`src/rtl/dlx_mem_pkg.sv`:
```
// Shared types for the unified instruction/data memory port.
package dlx_mem_pkg;

    typedef enum logic [1:0] {
        FMT_BYTE = 2'b00,
        FMT_HALF = 2'b01,
        FMT_WORD = 2'b10
    } mem_fmt_e;

    typedef enum logic [1:0] {
        OWNER_NONE  = 2'd0,
        OWNER_FETCH = 2'd1,
        OWNER_LOAD  = 2'd2
    } owner_e;

    typedef struct packed {
        logic fetch;
        logic data;
    } grant_t;

    localparam int unsigned RUN_CNT_WIDTH = 4;

    // Which requester owns the read data returning on the next cycle.
    function automatic owner_e next_owner(input grant_t gnt, input logic we);
        owner_e own;
        own = OWNER_NONE;
        if (gnt.fetch)
            own = OWNER_FETCH;
        else if (gnt.data && !we)
            own = OWNER_LOAD;
        return own;
    endfunction

endpackage

```
`src/rtl/mem_port_arbiter_if.sv`:
```
// Fetch port, load/store port and shared memory port bundled for the arbiter.
interface mem_port_arbiter_if #(
    parameter int unsigned DATA_WIDTH = 32,
    parameter int unsigned ADDR_WIDTH = 10
);
    logic                  i_req_i;
    logic [ADDR_WIDTH-1:0] i_addr_i;
    logic                  i_gnt_o;
    logic                  i_rvalid_o;
    logic [DATA_WIDTH-1:0] i_rdata_o;

    logic                  d_req_i;
    logic                  d_we_i;
    logic [ADDR_WIDTH-1:0] d_addr_i;
    logic [DATA_WIDTH-1:0] d_wdata_i;
    logic [1:0]            d_format_i;
    logic                  d_sign_i;
    logic                  d_gnt_o;
    logic                  d_rvalid_o;
    logic [DATA_WIDTH-1:0] d_rdata_o;

    logic                  mem_en_o;
    logic                  mem_we_o;
    logic [ADDR_WIDTH-1:0] mem_addr_o;
    logic [DATA_WIDTH-1:0] mem_din_o;
    logic [1:0]            mem_data_format_o;
    logic                  mem_data_sign_o;
    logic [DATA_WIDTH-1:0] mem_dout_i;

    modport slave (
        input  i_req_i, i_addr_i,
        output i_gnt_o, i_rvalid_o, i_rdata_o,
        input  d_req_i, d_we_i, d_addr_i, d_wdata_i, d_format_i, d_sign_i,
        output d_gnt_o, d_rvalid_o, d_rdata_o,
        output mem_en_o, mem_we_o, mem_addr_o, mem_din_o,
        output mem_data_format_o, mem_data_sign_o,
        input  mem_dout_i
    );

    modport master (
        output i_req_i, i_addr_i,
        input  i_gnt_o, i_rvalid_o, i_rdata_o,
        output d_req_i, d_we_i, d_addr_i, d_wdata_i, d_format_i, d_sign_i,
        input  d_gnt_o, d_rvalid_o, d_rdata_o,
        input  mem_en_o, mem_we_o, mem_addr_o, mem_din_o,
        input  mem_data_format_o, mem_data_sign_o,
        output mem_dout_i
    );
endinterface

```
`src/rtl/mem_port_mux.sv`:
```
// Steers the shared memory port from the granted requester.
module mem_port_mux
    import dlx_mem_pkg::*;
#(
    parameter int unsigned DATA_WIDTH = 32,
    parameter int unsigned ADDR_WIDTH = 10
) (
    input  grant_t                gnt,
    input  logic [ADDR_WIDTH-1:0] i_addr,
    input  logic                  d_we,
    input  logic [ADDR_WIDTH-1:0] d_addr,
    input  logic [DATA_WIDTH-1:0] d_wdata,
    input  logic [1:0]            d_format,
    input  logic                  d_sign,
    output logic                  mem_en_c,
    output logic                  mem_we_c,
    output logic [ADDR_WIDTH-1:0] mem_addr_c,
    output logic [DATA_WIDTH-1:0] mem_din_c,
    output logic [1:0]            mem_format_c,
    output logic                  mem_sign_c
);

    // Idle cycles park the address/data fields on the load/store port.
    always_comb begin
        mem_en_c     = gnt.fetch | gnt.data;
        mem_we_c     = gnt.data & d_we;
        mem_addr_c   = d_addr;
        mem_din_c    = d_wdata;
        mem_format_c = d_format;
        mem_sign_c   = d_sign;
        if (gnt.fetch) begin
            mem_addr_c   = i_addr;
            mem_din_c    = '0;
            mem_format_c = FMT_WORD;
            mem_sign_c   = 1'b0;
        end
    end

endmodule

```
`src/rtl/mem_port_arbiter.sv`:
```
// Shares one single-port synchronous memory between instruction fetch and load/store,
// with a bounded data run so fetch always makes progress.
module mem_port_arbiter
    import dlx_mem_pkg::*;
#(
    parameter int unsigned DATA_WIDTH   = 32,
    parameter int unsigned ADDR_WIDTH   = 10,
    parameter int unsigned MAX_DATA_RUN = 4
) (
    input logic               clk_i,
    input logic               rst_i,
    mem_port_arbiter_if.slave bus
);

    localparam logic [RUN_CNT_WIDTH-1:0] RUN_LIMIT = RUN_CNT_WIDTH'(MAX_DATA_RUN);

    logic [RUN_CNT_WIDTH-1:0] run_cnt;
    owner_e                   owner_q;
    grant_t                   gnt_c;

    // Data wins unless a waiting fetch has already seen RUN_LIMIT data grants.
    always_comb begin
        gnt_c = '0;
        if (!rst_i) begin
            if (bus.d_req_i && (!bus.i_req_i || (run_cnt < RUN_LIMIT)))
                gnt_c.data = 1'b1;
            else if (bus.i_req_i)
                gnt_c.fetch = 1'b1;
        end
    end

    always_ff @(posedge clk_i) begin
        if (rst_i) begin
            run_cnt <= '0;
            owner_q <= OWNER_NONE;
        end else begin
            if (!bus.i_req_i || gnt_c.fetch)
                run_cnt <= '0;
            else if (gnt_c.data && (run_cnt < RUN_LIMIT))
                run_cnt <= run_cnt + RUN_CNT_WIDTH'(1);
            owner_q <= next_owner(gnt_c, bus.d_we_i);
        end
    end

    assign bus.i_gnt_o    = gnt_c.fetch;
    assign bus.d_gnt_o    = gnt_c.data;
    assign bus.i_rvalid_o = (owner_q == OWNER_FETCH);
    assign bus.d_rvalid_o = (owner_q == OWNER_LOAD);
    assign bus.i_rdata_o  = bus.mem_dout_i;
    assign bus.d_rdata_o  = bus.mem_dout_i;

    mem_port_mux #(
        .DATA_WIDTH (DATA_WIDTH),
        .ADDR_WIDTH (ADDR_WIDTH)
    ) u_mux (
        .gnt          (gnt_c),
        .i_addr       (bus.i_addr_i),
        .d_we         (bus.d_we_i),
        .d_addr       (bus.d_addr_i),
        .d_wdata      (bus.d_wdata_i),
        .d_format     (bus.d_format_i),
        .d_sign       (bus.d_sign_i),
        .mem_en_c     (bus.mem_en_o),
        .mem_we_c     (bus.mem_we_o),
        .mem_addr_c   (bus.mem_addr_o),
        .mem_din_c    (bus.mem_din_o),
        .mem_format_c (bus.mem_data_format_o),
        .mem_sign_c   (bus.mem_data_sign_o)
    );

endmodule
```
`src/flat_wrapper.sv`:
```
// flat-port wrapper written by rule: the top's interface ports become plain ports
module mem_port_arbiter_flat import dlx_mem_pkg::*;
#(
    parameter int unsigned DATA_WIDTH   = 32,
    parameter int unsigned ADDR_WIDTH   = 10,
    parameter int unsigned MAX_DATA_RUN = 4
)
  (clk_i, rst_i, bus_i_req_i, bus_i_addr_i, bus_i_gnt_o, bus_i_rvalid_o, bus_i_rdata_o, bus_d_req_i, bus_d_we_i, bus_d_addr_i, bus_d_wdata_i, bus_d_format_i, bus_d_sign_i, bus_d_gnt_o, bus_d_rvalid_o, bus_d_rdata_o, bus_mem_en_o, bus_mem_we_o, bus_mem_addr_o, bus_mem_din_o, bus_mem_data_format_o, bus_mem_data_sign_o, bus_mem_dout_i);
  mem_port_arbiter_if #(.DATA_WIDTH(DATA_WIDTH), .ADDR_WIDTH(ADDR_WIDTH)) bus_i ();
  input logic clk_i;
  input logic rst_i;
  input wire logic [$bits(bus_i.i_req_i)-1:0] bus_i_req_i;
  input wire logic [$bits(bus_i.i_addr_i)-1:0] bus_i_addr_i;
  output wire logic [$bits(bus_i.i_gnt_o)-1:0] bus_i_gnt_o;
  output wire logic [$bits(bus_i.i_rvalid_o)-1:0] bus_i_rvalid_o;
  output wire logic [$bits(bus_i.i_rdata_o)-1:0] bus_i_rdata_o;
  input wire logic [$bits(bus_i.d_req_i)-1:0] bus_d_req_i;
  input wire logic [$bits(bus_i.d_we_i)-1:0] bus_d_we_i;
  input wire logic [$bits(bus_i.d_addr_i)-1:0] bus_d_addr_i;
  input wire logic [$bits(bus_i.d_wdata_i)-1:0] bus_d_wdata_i;
  input wire logic [$bits(bus_i.d_format_i)-1:0] bus_d_format_i;
  input wire logic [$bits(bus_i.d_sign_i)-1:0] bus_d_sign_i;
  output wire logic [$bits(bus_i.d_gnt_o)-1:0] bus_d_gnt_o;
  output wire logic [$bits(bus_i.d_rvalid_o)-1:0] bus_d_rvalid_o;
  output wire logic [$bits(bus_i.d_rdata_o)-1:0] bus_d_rdata_o;
  output wire logic [$bits(bus_i.mem_en_o)-1:0] bus_mem_en_o;
  output wire logic [$bits(bus_i.mem_we_o)-1:0] bus_mem_we_o;
  output wire logic [$bits(bus_i.mem_addr_o)-1:0] bus_mem_addr_o;
  output wire logic [$bits(bus_i.mem_din_o)-1:0] bus_mem_din_o;
  output wire logic [$bits(bus_i.mem_data_format_o)-1:0] bus_mem_data_format_o;
  output wire logic [$bits(bus_i.mem_data_sign_o)-1:0] bus_mem_data_sign_o;
  input wire logic [$bits(bus_i.mem_dout_i)-1:0] bus_mem_dout_i;
  assign bus_i.i_req_i = bus_i_req_i;
  assign bus_i.i_addr_i = bus_i_addr_i;
  assign bus_i_gnt_o = bus_i.i_gnt_o;
  assign bus_i_rvalid_o = bus_i.i_rvalid_o;
  assign bus_i_rdata_o = bus_i.i_rdata_o;
  assign bus_i.d_req_i = bus_d_req_i;
  assign bus_i.d_we_i = bus_d_we_i;
  assign bus_i.d_addr_i = bus_d_addr_i;
  assign bus_i.d_wdata_i = bus_d_wdata_i;
  assign bus_i.d_format_i = bus_d_format_i;
  assign bus_i.d_sign_i = bus_d_sign_i;
  assign bus_d_gnt_o = bus_i.d_gnt_o;
  assign bus_d_rvalid_o = bus_i.d_rvalid_o;
  assign bus_d_rdata_o = bus_i.d_rdata_o;
  assign bus_mem_en_o = bus_i.mem_en_o;
  assign bus_mem_we_o = bus_i.mem_we_o;
  assign bus_mem_addr_o = bus_i.mem_addr_o;
  assign bus_mem_din_o = bus_i.mem_din_o;
  assign bus_mem_data_format_o = bus_i.mem_data_format_o;
  assign bus_mem_data_sign_o = bus_i.mem_data_sign_o;
  assign bus_i.mem_dout_i = bus_mem_dout_i;
  mem_port_arbiter #(.DATA_WIDTH(DATA_WIDTH), .ADDR_WIDTH(ADDR_WIDTH), .MAX_DATA_RUN(MAX_DATA_RUN)) u_core (.clk_i(clk_i), .rst_i(rst_i), .bus(bus_i));
endmodule
```
`config.mk`:
```
export PLATFORM = asap7
export DESIGN_NAME = mem_port_arbiter_flat
export DESIGN_NICKNAME = d
export VERILOG_FILES = /design/src/rtl/dlx_mem_pkg.sv /design/src/rtl/mem_port_arbiter_if.sv /design/src/rtl/mem_port_mux.sv /design/src/rtl/mem_port_arbiter.sv /design/src/flat_wrapper.sv
export SDC_FILE = /design/constraint.sdc
export NUM_CORES = 1
export LEC_CHECK = 0
export BUFFER_PORTS_ARGS = -buffer_cell BUFx2_ASAP7_75t_R
export CAP_MARGIN = 5
export CORE_ASPECT_RATIO = 0.7
export CORE_UTILIZATION = 31
export CORNER = TC
export DETAILED_ROUTE_END_ITERATION = 12
export GPL_TIMING_DRIVEN = 0
export PLACE_DENSITY = 0.91
export SLEW_MARGIN = 5
export SYNTH_ARGS = -nofsm -noshare
export SYNTH_HDL_FRONTEND = slang
export SYNTH_SLANG_ARGS = --single-unit
```
`constraint.sdc`:
```
# times in ps, capacitances in fF
create_clock -name clk_i -period 375 [get_ports clk_i]
set_input_delay 37.5 -clock clk_i [delete_from_list [all_inputs] [get_ports clk_i]]
set_output_delay 37.5 -clock clk_i [all_outputs]
set_load 2 [all_outputs]
```
==> Flow_metrics.wiki, run 1 <==
{| class="wikitable"
! Metric !! Value
|-
| Capturing element type of the critical path || primary output
|-
| # nets final || 428
|-
| Period Utilization, post-route || 76.9%
|-
| Remaining global-route overflow || 0
|-
| Pin count of the biggest net entering global routing || 11
|-
| Average wire per standard cell || 1.74 µm
|-
| DRC violations left || 0
|-
| Area grow syn2layout || 97.3%
|-
| Maximum clock rate || 3470 MHz
|-
| Wire length reported by the detailed router || 651 µm
|-
| Root buf cell || BUFx2
|-
| Number of maximum-capacitance violations || 0
|-
| Num Clock Sinks || 6
|-
| Worst Tran Pin Value || 35.7 ps
|-
| Most frequent cells in the layout || BUFx2, AND2x2, AND4x1
|-
| Vias in the first global route || 2045
|-
| Power, Total || 116 µW
|-
| Unique cell type count in the Yosys netlist || 19
|-
| Number of antenna-violating nets in the routed design || 0
|-
| Number of antenna cells inserted || 0
|-
| Hold buffer count at cts || 0
|-
| Hold WC Path Type || in2reg
|-
| Max IR drop VDD || 1.00 mV
|-
| Number of pins with negative max-slew slack in the final report || 0
|-
| Starting density of the core || 33.1%
|-
| Total of endpoints with negative setup slack in the final report || 0
|-
| Slowest library cell on the worst path || DFFHQNx1
|-
| Cell row count || 20
|-
| Launching element of the worst setup path || u_core.run_cnt[3]
|-
| Mapped cell area || 14.5 µm²
|-
| Peak per-stage delay on the critical path || 59 ps
|-
| DR iter-0 viols || 8
|-
| CP cell instances || AND3x1, OR3x1, BUFx6f, BUFx12f, AO21x2, BUFx2
|-
| Placed cell areas || 28.3 µm²
|-
| Total iterations of the first detailed-routing run || 2
|-
| Type of origin of the critical path || register
|-
| Setup slack at placement || 127 ps
|-
| Buffer and inverter count on the worst path || 3
|-
| Static leakage power || 0.0261 µW
|-
| Time the final worst path needs with I/O delays and setup || 288 ps
|-
| # port buffers || 174
|-
| Number of hold-slack violations in the final timing report || 0
|-
| Core region area || 43.7 µm²
|-
| Data arrival time of the worst path || 251 ps
|-
| Final setup slack of the worst path || 86.6 ps
|-
| RR Startpoint || u_core.run_cnt[3]
|-
| CTS max path bufs || 2
|-
| Power per standard cell area || 4070 nW/µm²
|-
| Global-route wire length before repair || 931 µm
|-
| H-tree levels || 1
|-
| Slew margin rel. || 88.8%
|-
| Total nets after synthesis || 249
|-
| Top Family by Delay on Critical Path || buffers and inverters
|-
| Resize count post-CTS || 0
|-
| Data required, critical path || 338 ps
|-
| CTS buffer count || 3
|-
| DIE WIDTH || 10.2 µm
|-
| Finished Cell Area || 28.5 µm²
|-
| Cell count after synthesis || 157
|-
| Highest net fanout along the worst path || 10
|-
| Sequential-to-total area share from yosys stat || 12.1%
|-
| Type of the worst setup path || reg2out
|-
| Post-Layout Cell Count || 374
|-
| Clock latency of the later-clocked register in the worst-skew pair || 36 ps
|-
| Total track usage || 9.45%
|-
| DR vias/cell || 5.21
|-
| Vias || 1949
|-
| Share of layout cells above drive strength 1 || 89.5%
|-
| Most common cell after layout, fill and taps aside || BUFx2
|-
| Overall die area || 78.4 µm²
|-
| Post-CTS Repair Setup Buffers || 0
|-
| Cell depth of the worst setup path || 6
|-
| Result of the run || finished clean
|-
| Cell count of the worst reg-to-reg path || 5
|-
| Slack of the worst reg-to-reg path || 184 ps
|-
| CTS tree || done
|-
| Vertical die dimension || 7.72 µm
|-
| Number of I/O pins || 207
|-
| Ys Warns || 1
|-
| Setup TNS after final layout || 0 ps
|-
| HPWL after detailed placement || 620 µm
|-
| Dpl cells || 371
|-
| Worst setup path end || bus_mem_addr_o[4]
|-
| Avg Cell Area, Syn || 0.0921 µm²
|-
| Critical register-to-register path endpoint || u_core.owner_q[0]
|-
| Clk_skew || 1.36 ps
|-
| Yosys reg bits || 6
|-
| Clock edge transition at the registers on the reported setup and hold paths || 13 ps
|-
| Unrepaired setup endpoints after global routing || no
|-
| GP Congestion || 0.544
|}
[how the worst min path moves through the flow]
stage                                 start           endpoint  depth (start not counted)
final                            bus_d_we_i  u_core.owner_q[1]                          3
after global routing             bus_d_we_i  u_core.owner_q[1]                          3
after CTS                        bus_d_we_i  u_core.owner_q[1]                          3
after detailed placement  u_core.run_cnt[0]  u_core.run_cnt[0]                          1
after global placement    u_core.run_cnt[0]  u_core.run_cnt[0]                          1
after floorplan                  bus_d_we_i  u_core.owner_q[1]                          2
[area by class of cell]
class,count,area (µm²)
Timing Repair Buffer,174,12.7
Tie cell,1,0.0437
Buffer,73,5.80
Multi-Input combinational cell,70,6.55
Fill cell,282,15.2
Tap cell,40,1.17
Sequential cell,6,1.75
Clock buffer,3,0.219
Inverter,7,0.321
[layer usage]
layer	part of all wire (%)	global-route usage (%)	wire (µm)
M7	0	0	0
M5	19	7.13	123
M6	0	0	0
M3	35	17.7	231
M4	19	6.73	126
M2	26	15.7	168
[logic make-up (layout without fill, tap and decap cells)]
kind of cell / count (synthesis) / count (layout) / synth area share (%)
buffers and inverters: 80 / 257 / 42.3
other: 1 / 1 / 0.302
AO/OA/AOI/OAI: 11 / 11 / 7.36
flip-flops: 6 / 6 / 12.1
XOR/XNOR: 1 / 1 / 1.11
AND/OR/NAND/NOR: 58 / 58 / 36.8
[state kept, by name, summed over array words and instances (netlist names)]
name / count
u_core.owner_q: 2
u_core.run_cnt: 4
[through the flow]
step / utilization (%) / hold WS, ps
after floorplan: - / 48.8
after global placement: 64.7 / 59.2
after detailed placement: 64.7 / 60.2
after CTS: 65.2 / 26.1
after global routing: 65.2 / 25.6
final: 65.2 / 26.8
[cell usage after synthesis (all sizes together)]
cell type / instances / area share (%)
AND4: 10 / 7.1
AND2: 39 / 24
TIELO: 1 / 0.30
OA211: 1 / 0.81
NOR2: 1 / 0.60
NAND3: 1 / 1.1
DFFHQN: 6 / 12
AO21: 10 / 6.6
AND3: 3 / 1.8
INV: 7 / 2.2
OR2: 2 / 1.2
BUF: 73 / 40
OR3: 1 / 0.60
XOR2: 1 / 1.1
OR5: 1 / 0.81
[tightest hold or removal path, stage by stage]
cell and delay (ps):
BUFx2 14, INVx1 6, AND2x2 18
[power by group]
part / total (µW) / internal (µW) / leakage (µW) / switching, µW
clock network: 15.1 / 8.11 / 0.000205 / 7.00
registers: 19.9 / 19.5 / 0.00134 / 0.368
logic: 81.1 / 48.2 / 0.0246 / 32.8
total: 116 / 75.9 / 0.0261 / 40.2
(Power assumes the default switching activity.)
==> inputs of run 2 (changes only) <==
CORE_UTILIZATION = 29   (was 31)
PLACE_DENSITY = 0.86   (was 0.91)
clock period = 267 ps   (was 375 ps; I/O delays follow)
==> Flow_metrics.wiki, run 2 (same netlist as run 1, synthesis figures left out) <==
{| class="wikitable"
! Metric !! Value
|-
| Flip-flop count of the largest register after layout || 4 (unchanged)
|-
| Type of origin of the critical path || register (unchanged)
|-
| Overall die area || 82.6 µm² (was 78.4 µm²)
|-
| Clock latency of the later-clocked register in the worst-skew pair || 35 ps (was 36 ps)
|-
| Power per standard cell area || 5650 nW/µm² (was 4070 nW/µm²)
|-
| Slew margin rel. || 88.6% (was 88.8%)
|-
| Clock edge transition at the registers on the reported setup and hold paths || 12 ps (was 13 ps)
|-
| Average wire per standard cell || 1.71 µm (was 1.74 µm)
|-
| Hold WC Path Type || in2reg (unchanged)
|-
| Area taken by multi-input logic gates || 6.55 µm² (unchanged)
|-
| Number of pins with negative max-slew slack in the final report || 0 (unchanged)
|-
| # port buffers || 174 (unchanged)
|-
| Highest net fanout along the worst path || 10 (unchanged)
|-
| Setup TNS after final layout || 0 ps (unchanged)
|-
| Total iterations of the first detailed-routing run || 3 (was 2)
|-
| Post-Layout Cell Count || 380 (was 374)
|-
| Number of hold-slack violations in the final timing report || 0 (unchanged)
|-
| Largest register by flop count || u_core.run_cnt (unchanged)
|-
| Power, Total || 165 µW (was 116 µW)
|-
| H-tree levels || 1 (unchanged)
|-
| Data arrival time of the worst path || 233 ps (was 251 ps)
|-
| Number of I/O pins || 207 (unchanged)
|-
| DIE WIDTH || 10.4 µm (was 10.2 µm)
|-
| Starting density of the core || 30.5% (was 33.1%)
|-
| Data required, critical path || 240 ps (was 338 ps)
|-
| Number of antenna-violating nets in the routed design || 0 (unchanged)
|-
| Number of antenna cells inserted || 0 (unchanged)
|-
| Min Hold Slack || 17.6 ps (was 26.8 ps)
|-
| Clk_skew || 1.50 ps (was 1.36 ps)
|-
| Num Clock Sinks || 6 (unchanged)
|-
| GP Congestion || 0.539 (was 0.544)
|-
| CTS buffer count || 3 (unchanged)
|-
| Maximum clock rate || 3850 MHz
|-
| # nets final || 432 (was 428)
|-
| Result of the run || finished clean (unchanged)
|-
| CTS max path bufs || 2 (unchanged)
|-
| Most common cell after layout, fill and taps aside || BUFx2 (unchanged)
|-
| Number of maximum-capacitance violations || 0 (unchanged)
|-
| Number of inserted filler cells in the final layout || 302 (was 282)
|-
| CTS tree || done (unchanged)
|-
| Area grow syn2layout || 102% (was 97.3%)
|-
| DR vias/cell || 5.30 (was 5.21)
|-
| DRC violations left || 0 (unchanged)
|-
| Total track usage || 8.81% (was 9.45%)
|-
| HPWL after detailed placement || 603 µm (was 620 µm)
|-
| Most frequent cells in the layout || BUFx2, AND2x2, AND4x1 (unchanged)
|-
| Period Utilization, post-route || 97.3%
|-
| Vias in the first global route || 2030 (was 2045)
|-
| Type of the worst setup path || reg2out (unchanged)
|-
| Wire length reported by the detailed router || 648 µm (was 651 µm)
|-
| Time the final worst path needs with I/O delays and setup || 260 ps
|-
| Cell row count || 21 (was 20)
|-
| Vias || 2013 (was 1949)
|-
| Capturing element type of the critical path || primary output (unchanged)
|-
| Remaining global-route overflow || 0 (unchanged)
|-
| Max IR drop VDD || 1.55 mV (was 1.00 mV)
|-
| Vertical die dimension || 7.91 µm (was 7.72 µm)
|-
| Worst Tran Pin Value || 36.5 ps (was 35.7 ps)
|-
| Core region area || 47.5 µm² (was 43.7 µm²)
|-
| Pin count of the biggest net entering global routing || 11 (unchanged)
|-
| Total of endpoints with negative setup slack in the final report || 0 (unchanged)
|-
| Global-route wire length before repair || 923 µm (was 931 µm)
|-
| Root buf cell || BUFx2 (unchanged)
|-
| DR iter-0 viols || 28 (was 8)
|-
| Dpl cells || 373 (was 371)
|-
| Share of layout cells above drive strength 1 || 89.6% (was 89.5%)
|-
| Final core occ || 61.4% (was 65.2%)
|-
| Regs by FF count || u_core.run_cnt: 4 flops, u_core.owner_q: 2 flops (unchanged)
|-
| Unrepaired setup endpoints after global routing || yes (was no)
|-
| Flip-flop and latch area || 1.75 µm² (unchanged)
|-
| Static leakage power || 0.0271 µW (was 0.0261 µW)
|}
## run 2: what timing repair did
action / in CTS / in global routing
endpoints found under the setup margin: 39 / 44
pin swaps: 2 / 1
setup buffers: 3 / 1
resized for setup: 0 / 7
hold buffers: 0 / 0
## run 2: final cells by class
| type | count | area share, % |
|---|---|---|
| repair buffers | 178 | 45.4 |
| multi-input cells | 70 | 22.5 |
| well taps | 42 | 4.20 |
| tie cells | 1 | 0.150 |
| inverters | 7 | 1.10 |
| flip-flops and latches | 6 | 6.00 |
| clock buffers | 3 | 0.750 |
| plain buffers | 73 | 20.0 |
## run 2: through the flow
step                      instance area, µm²  setup WS (ps)
after floorplan                         14.5           57.4
after global placement                  28.4           30.8
after detailed placement                28.4           29.4
after CTS                               28.9           1.17
after global routing                    29.1         -0.735
final                                   29.1           7.17
## run 2: worst paths after layout
| kind | cells past startpoint | to | start | slack, ps |
|---|---|---|---|---|
| max | 6 | bus_mem_addr_o[8] | u_core.run_cnt[2] | 7 |
| min | 3 | u_core.owner_q[1] | bus_d_we_i | 18 |
| max reg2reg | 5 | u_core.owner_q[0] | u_core.run_cnt[2] | 91 |
| min reg2reg | 1 | u_core.run_cnt[0] | u_core.run_cnt[0] | 64 |
## run 2: power by group
part / switching, µW / leakage (µW) / total [µW] / internal [µW]
logic: 46.7 / 0.0256 / 117 / 69.9
registers: 0.413 / 0.00134 / 27.9 / 27.4
clock network: 8.75 / 0.000205 / 20.1 / 11.4
total: 55.9 / 0.0271 / 165 / 109
## run 2: critical path: stages, from the launching register on
cell and delay [ps]:
DFFHQNx1 52, AND3x1 23, OR3x1 31, BUFx6f 25
BUFx12f 21, AO21x2 25, BUFx6f 18
## run 2: layer usage
layer  GRT usage [%]  routed length (µm)  part of all wire, %  vias up
M1                 -                   -                    -      791
M7                 0                   0                    0        -
M6                 0                   0                    0        0
M3              15.2                 226                   35      225
M2              16.2                 197                   30      864
M4              6.22                 109                   17      133
M5              6.59                 114                   18        0
==> inputs of run 3 (changes only) <==
clock period = 290 ps   (was 267 ps; I/O delays follow)
==> Flow_metrics.wiki, run 3 (same netlist as run 1, synthesis figures left out) <==
{| class="wikitable"
! Metric !! Value
|-
| Static leakage power || 0.0261 µW (was 0.0271 µW)
|-
| Total iterations of the first detailed-routing run || 2 (was 3)
|-
| Starting density of the core || 30.5% (unchanged)
|-
| Number of hold-slack violations in the final timing report || 0 (unchanged)
|-
| Regs by FF count || u_core.run_cnt: 4 flops, u_core.owner_q: 2 flops (unchanged)
|-
| Hold WC Path Type || in2reg (unchanged)
|-
| Vias || 1976 (was 2013)
|-
| Num Clock Sinks || 6 (unchanged)
|-
| Final setup slack of the worst path || 9.43 ps (was 7.17 ps)
|-
| DIE WIDTH || 10.4 µm (unchanged)
|-
| Data required, critical path || 261 ps (was 240 ps)
|-
| CTS max path bufs || 2 (unchanged)
|-
| CTS buffer count || 3 (unchanged)
|-
| Max IR drop VDD || 1.40 mV (was 1.55 mV)
|-
| Setup slack at placement || 50.1 ps (was 29.4 ps)
|-
| Power per standard cell area || 5220 nW/µm² (was 5650 nW/µm²)
|-
| Cells on Worst Hold Path || 3 (unchanged)
|-
| Vertical die dimension || 7.91 µm (unchanged)
|-
| DR iter-0 viols || 27 (was 28)
|-
| Total of endpoints with negative setup slack in the final report || 0 (unchanged)
|-
| Core region area || 47.5 µm² (unchanged)
|-
| Clock edge transition at the registers on the reported setup and hold paths || 12 ps (about the same)
|-
| Hold buffer count at cts || 0 (unchanged)
|-
| Period Utilization, post-route || 96.7%
|-
| Most common cell after layout, fill and taps aside || BUFx2 (unchanged)
|-
| Area grow syn2layout || 97.7% (was 102%)
|-
| # port buffers || 174 (unchanged)
|-
| Number of I/O pins || 207 (unchanged)
|-
| Remaining global-route overflow || 0 (unchanged)
|-
| Share of layout cells above drive strength 1 || 89.5% (was 89.6%)
|-
| Slew margin rel. || 88.5% (was 88.6%)
|-
| Peak per-stage delay on the critical path || 60 ps (was 52 ps)
|-
| CP cell instances || AND3x1, OR3x1, BUFx6f, BUFx12f, AO21x2, BUFx2 (was AND3x1, OR3x1, BUFx6f, BUFx12f, AO21x2, BUFx6f)
|-
| Pin count of the biggest net entering global routing || 11 (unchanged)
|-
| Clock latency of the later-clocked register in the worst-skew pair || 35 ps (about the same)
|-
| HPWL after detailed placement || 603 µm (unchanged)
|-
| Overall die area || 82.6 µm² (unchanged)
|-
| Capturing element type of the critical path || primary output (unchanged)
|-
| Resize count post-CTS || 0 (unchanged)
|-
| Data arrival time of the worst path || 252 ps (was 233 ps)
|-
| Number of antenna-violating nets in the routed design || 0 (unchanged)
|-
| Cell count of the worst reg-to-reg path || 5 (unchanged)
|-
| Clk_skew || 1.58 ps (was 1.50 ps)
|-
| Global-route wire length before repair || 919 µm (was 923 µm)
|-
| Type of origin of the critical path || register (unchanged)
|-
| Type of the worst setup path || reg2out (unchanged)
|-
| Number of maximum-capacitance violations || 0 (unchanged)
|-
| # nets final || 428 (was 432)
|-
| Average wire per standard cell || 1.70 µm (was 1.71 µm)
|-
| Slack of the worst reg-to-reg path || 98 ps (was 91 ps)
|-
| DR vias/cell || 5.26 (was 5.30)
|-
| Setup TNS after final layout || 0 ps (unchanged)
|-
| Post-CTS Repair Setup Buffers || 0 (was 3)
|-
| Flip-flop count of the largest register after layout || 4 (unchanged)
|-
| Most frequent cells in the layout || BUFx2, AND2x2, AND4x1 (unchanged)
|-
| Result of the run || finished clean (unchanged)
|-
| Cell row count || 21 (unchanged)
|-
| Vias in the first global route || 2012 (was 2030)
|-
| H-tree levels || 1 (unchanged)
|-
| Highest net fanout along the worst path || 10 (unchanged)
|-
| Slowest library cell on the worst path || DFFHQNx1 (unchanged)
|-
| Time the final worst path needs with I/O delays and setup || 281 ps
|-
| Worst Tran Pin Value || 36.8 ps (was 36.5 ps)
|-
| Maximum clock rate || 3560 MHz
|-
| CTS tree || done (unchanged)
|-
| GP Congestion || 0.539 (unchanged)
|-
| Wire length reported by the detailed router || 639 µm (was 648 µm)
|-
| Root buf cell || BUFx2 (unchanged)
|-
| Total track usage || 8.77% (was 8.81%)
|-
| DRC violations left || 0 (unchanged)
|-
| Number of pins with negative max-slew slack in the final report || 0 (unchanged)
|-
| Unrepaired setup endpoints after global routing || no (was yes)
|-
| Number of antenna cells inserted || 0 (unchanged)
|-
| Largest register by flop count || u_core.run_cnt (unchanged)
|}
-- run 3: path summary, 6_finish.rpt --
| path | start | end |
|---|---|---|
| worst max-delay path | u_core.run_cnt[3] | bus_mem_addr_o[8] |
| worst min-delay path | bus_d_we_i | u_core.owner_q[1] |
| worst max register to register | u_core.run_cnt[3] | u_core.owner_q[0] |
| worst min register to register | u_core.run_cnt[0] | u_core.run_cnt[0] |
-- run 3: per-stage QoR --
stage,hold WS [ps],util [%],cells,area [µm²],total power (µW)
global route,18.4,60.2,376,28.6,155
global placement,57.9,59.8,373,28.4,131
floorplan,40.3,-,157,14.5,84.0
detailed placement,59.0,59.8,373,28.4,132
CTS,19.5,60.2,376,28.6,151
finish,19.8,60.2,376,28.6,149
-- run 3: report_power, final --
group / internal [µW] / switching (µW) / leakage, µW
combinational: 62.4 / 42.4 / 0.0246
sequential: 25.3 / 0.505 / 0.00134
clock: 10.5 / 8.11 / 0.000205
total: 98.1 / 51.0 / 0.0261
-- run 3: area by class of cell --
class	count	area [µm²]
Clock buffer	3	0.219
Fill cell	308	18.9
Timing Repair Buffer	174	12.7
Multi-Input combinational cell	70	6.55
Tie cell	1	0.0437
Tap cell	42	1.22
Inverter	7	0.321
Buffer	73	5.80
Sequential cell	6	1.75
-- run 3: worst max-delay path: cells and delay by family, from the launching register on --
family	cells	cell delay (ps)
AO/OA/AOI/OAI	1	24
flip-flops	1	60
buffers and inverters	3	68
AND/OR/NAND/NOR	2	61
-- run 3: metal layers --
layer  up-vias  routed length, µm  track usage, %
M1         783                  -               -
M2         829                194            16.0
M3         231                216            15.1
M4         133                108            6.27
M5           0                119            6.59
M6           0                  0               0
M7           -                  0               0
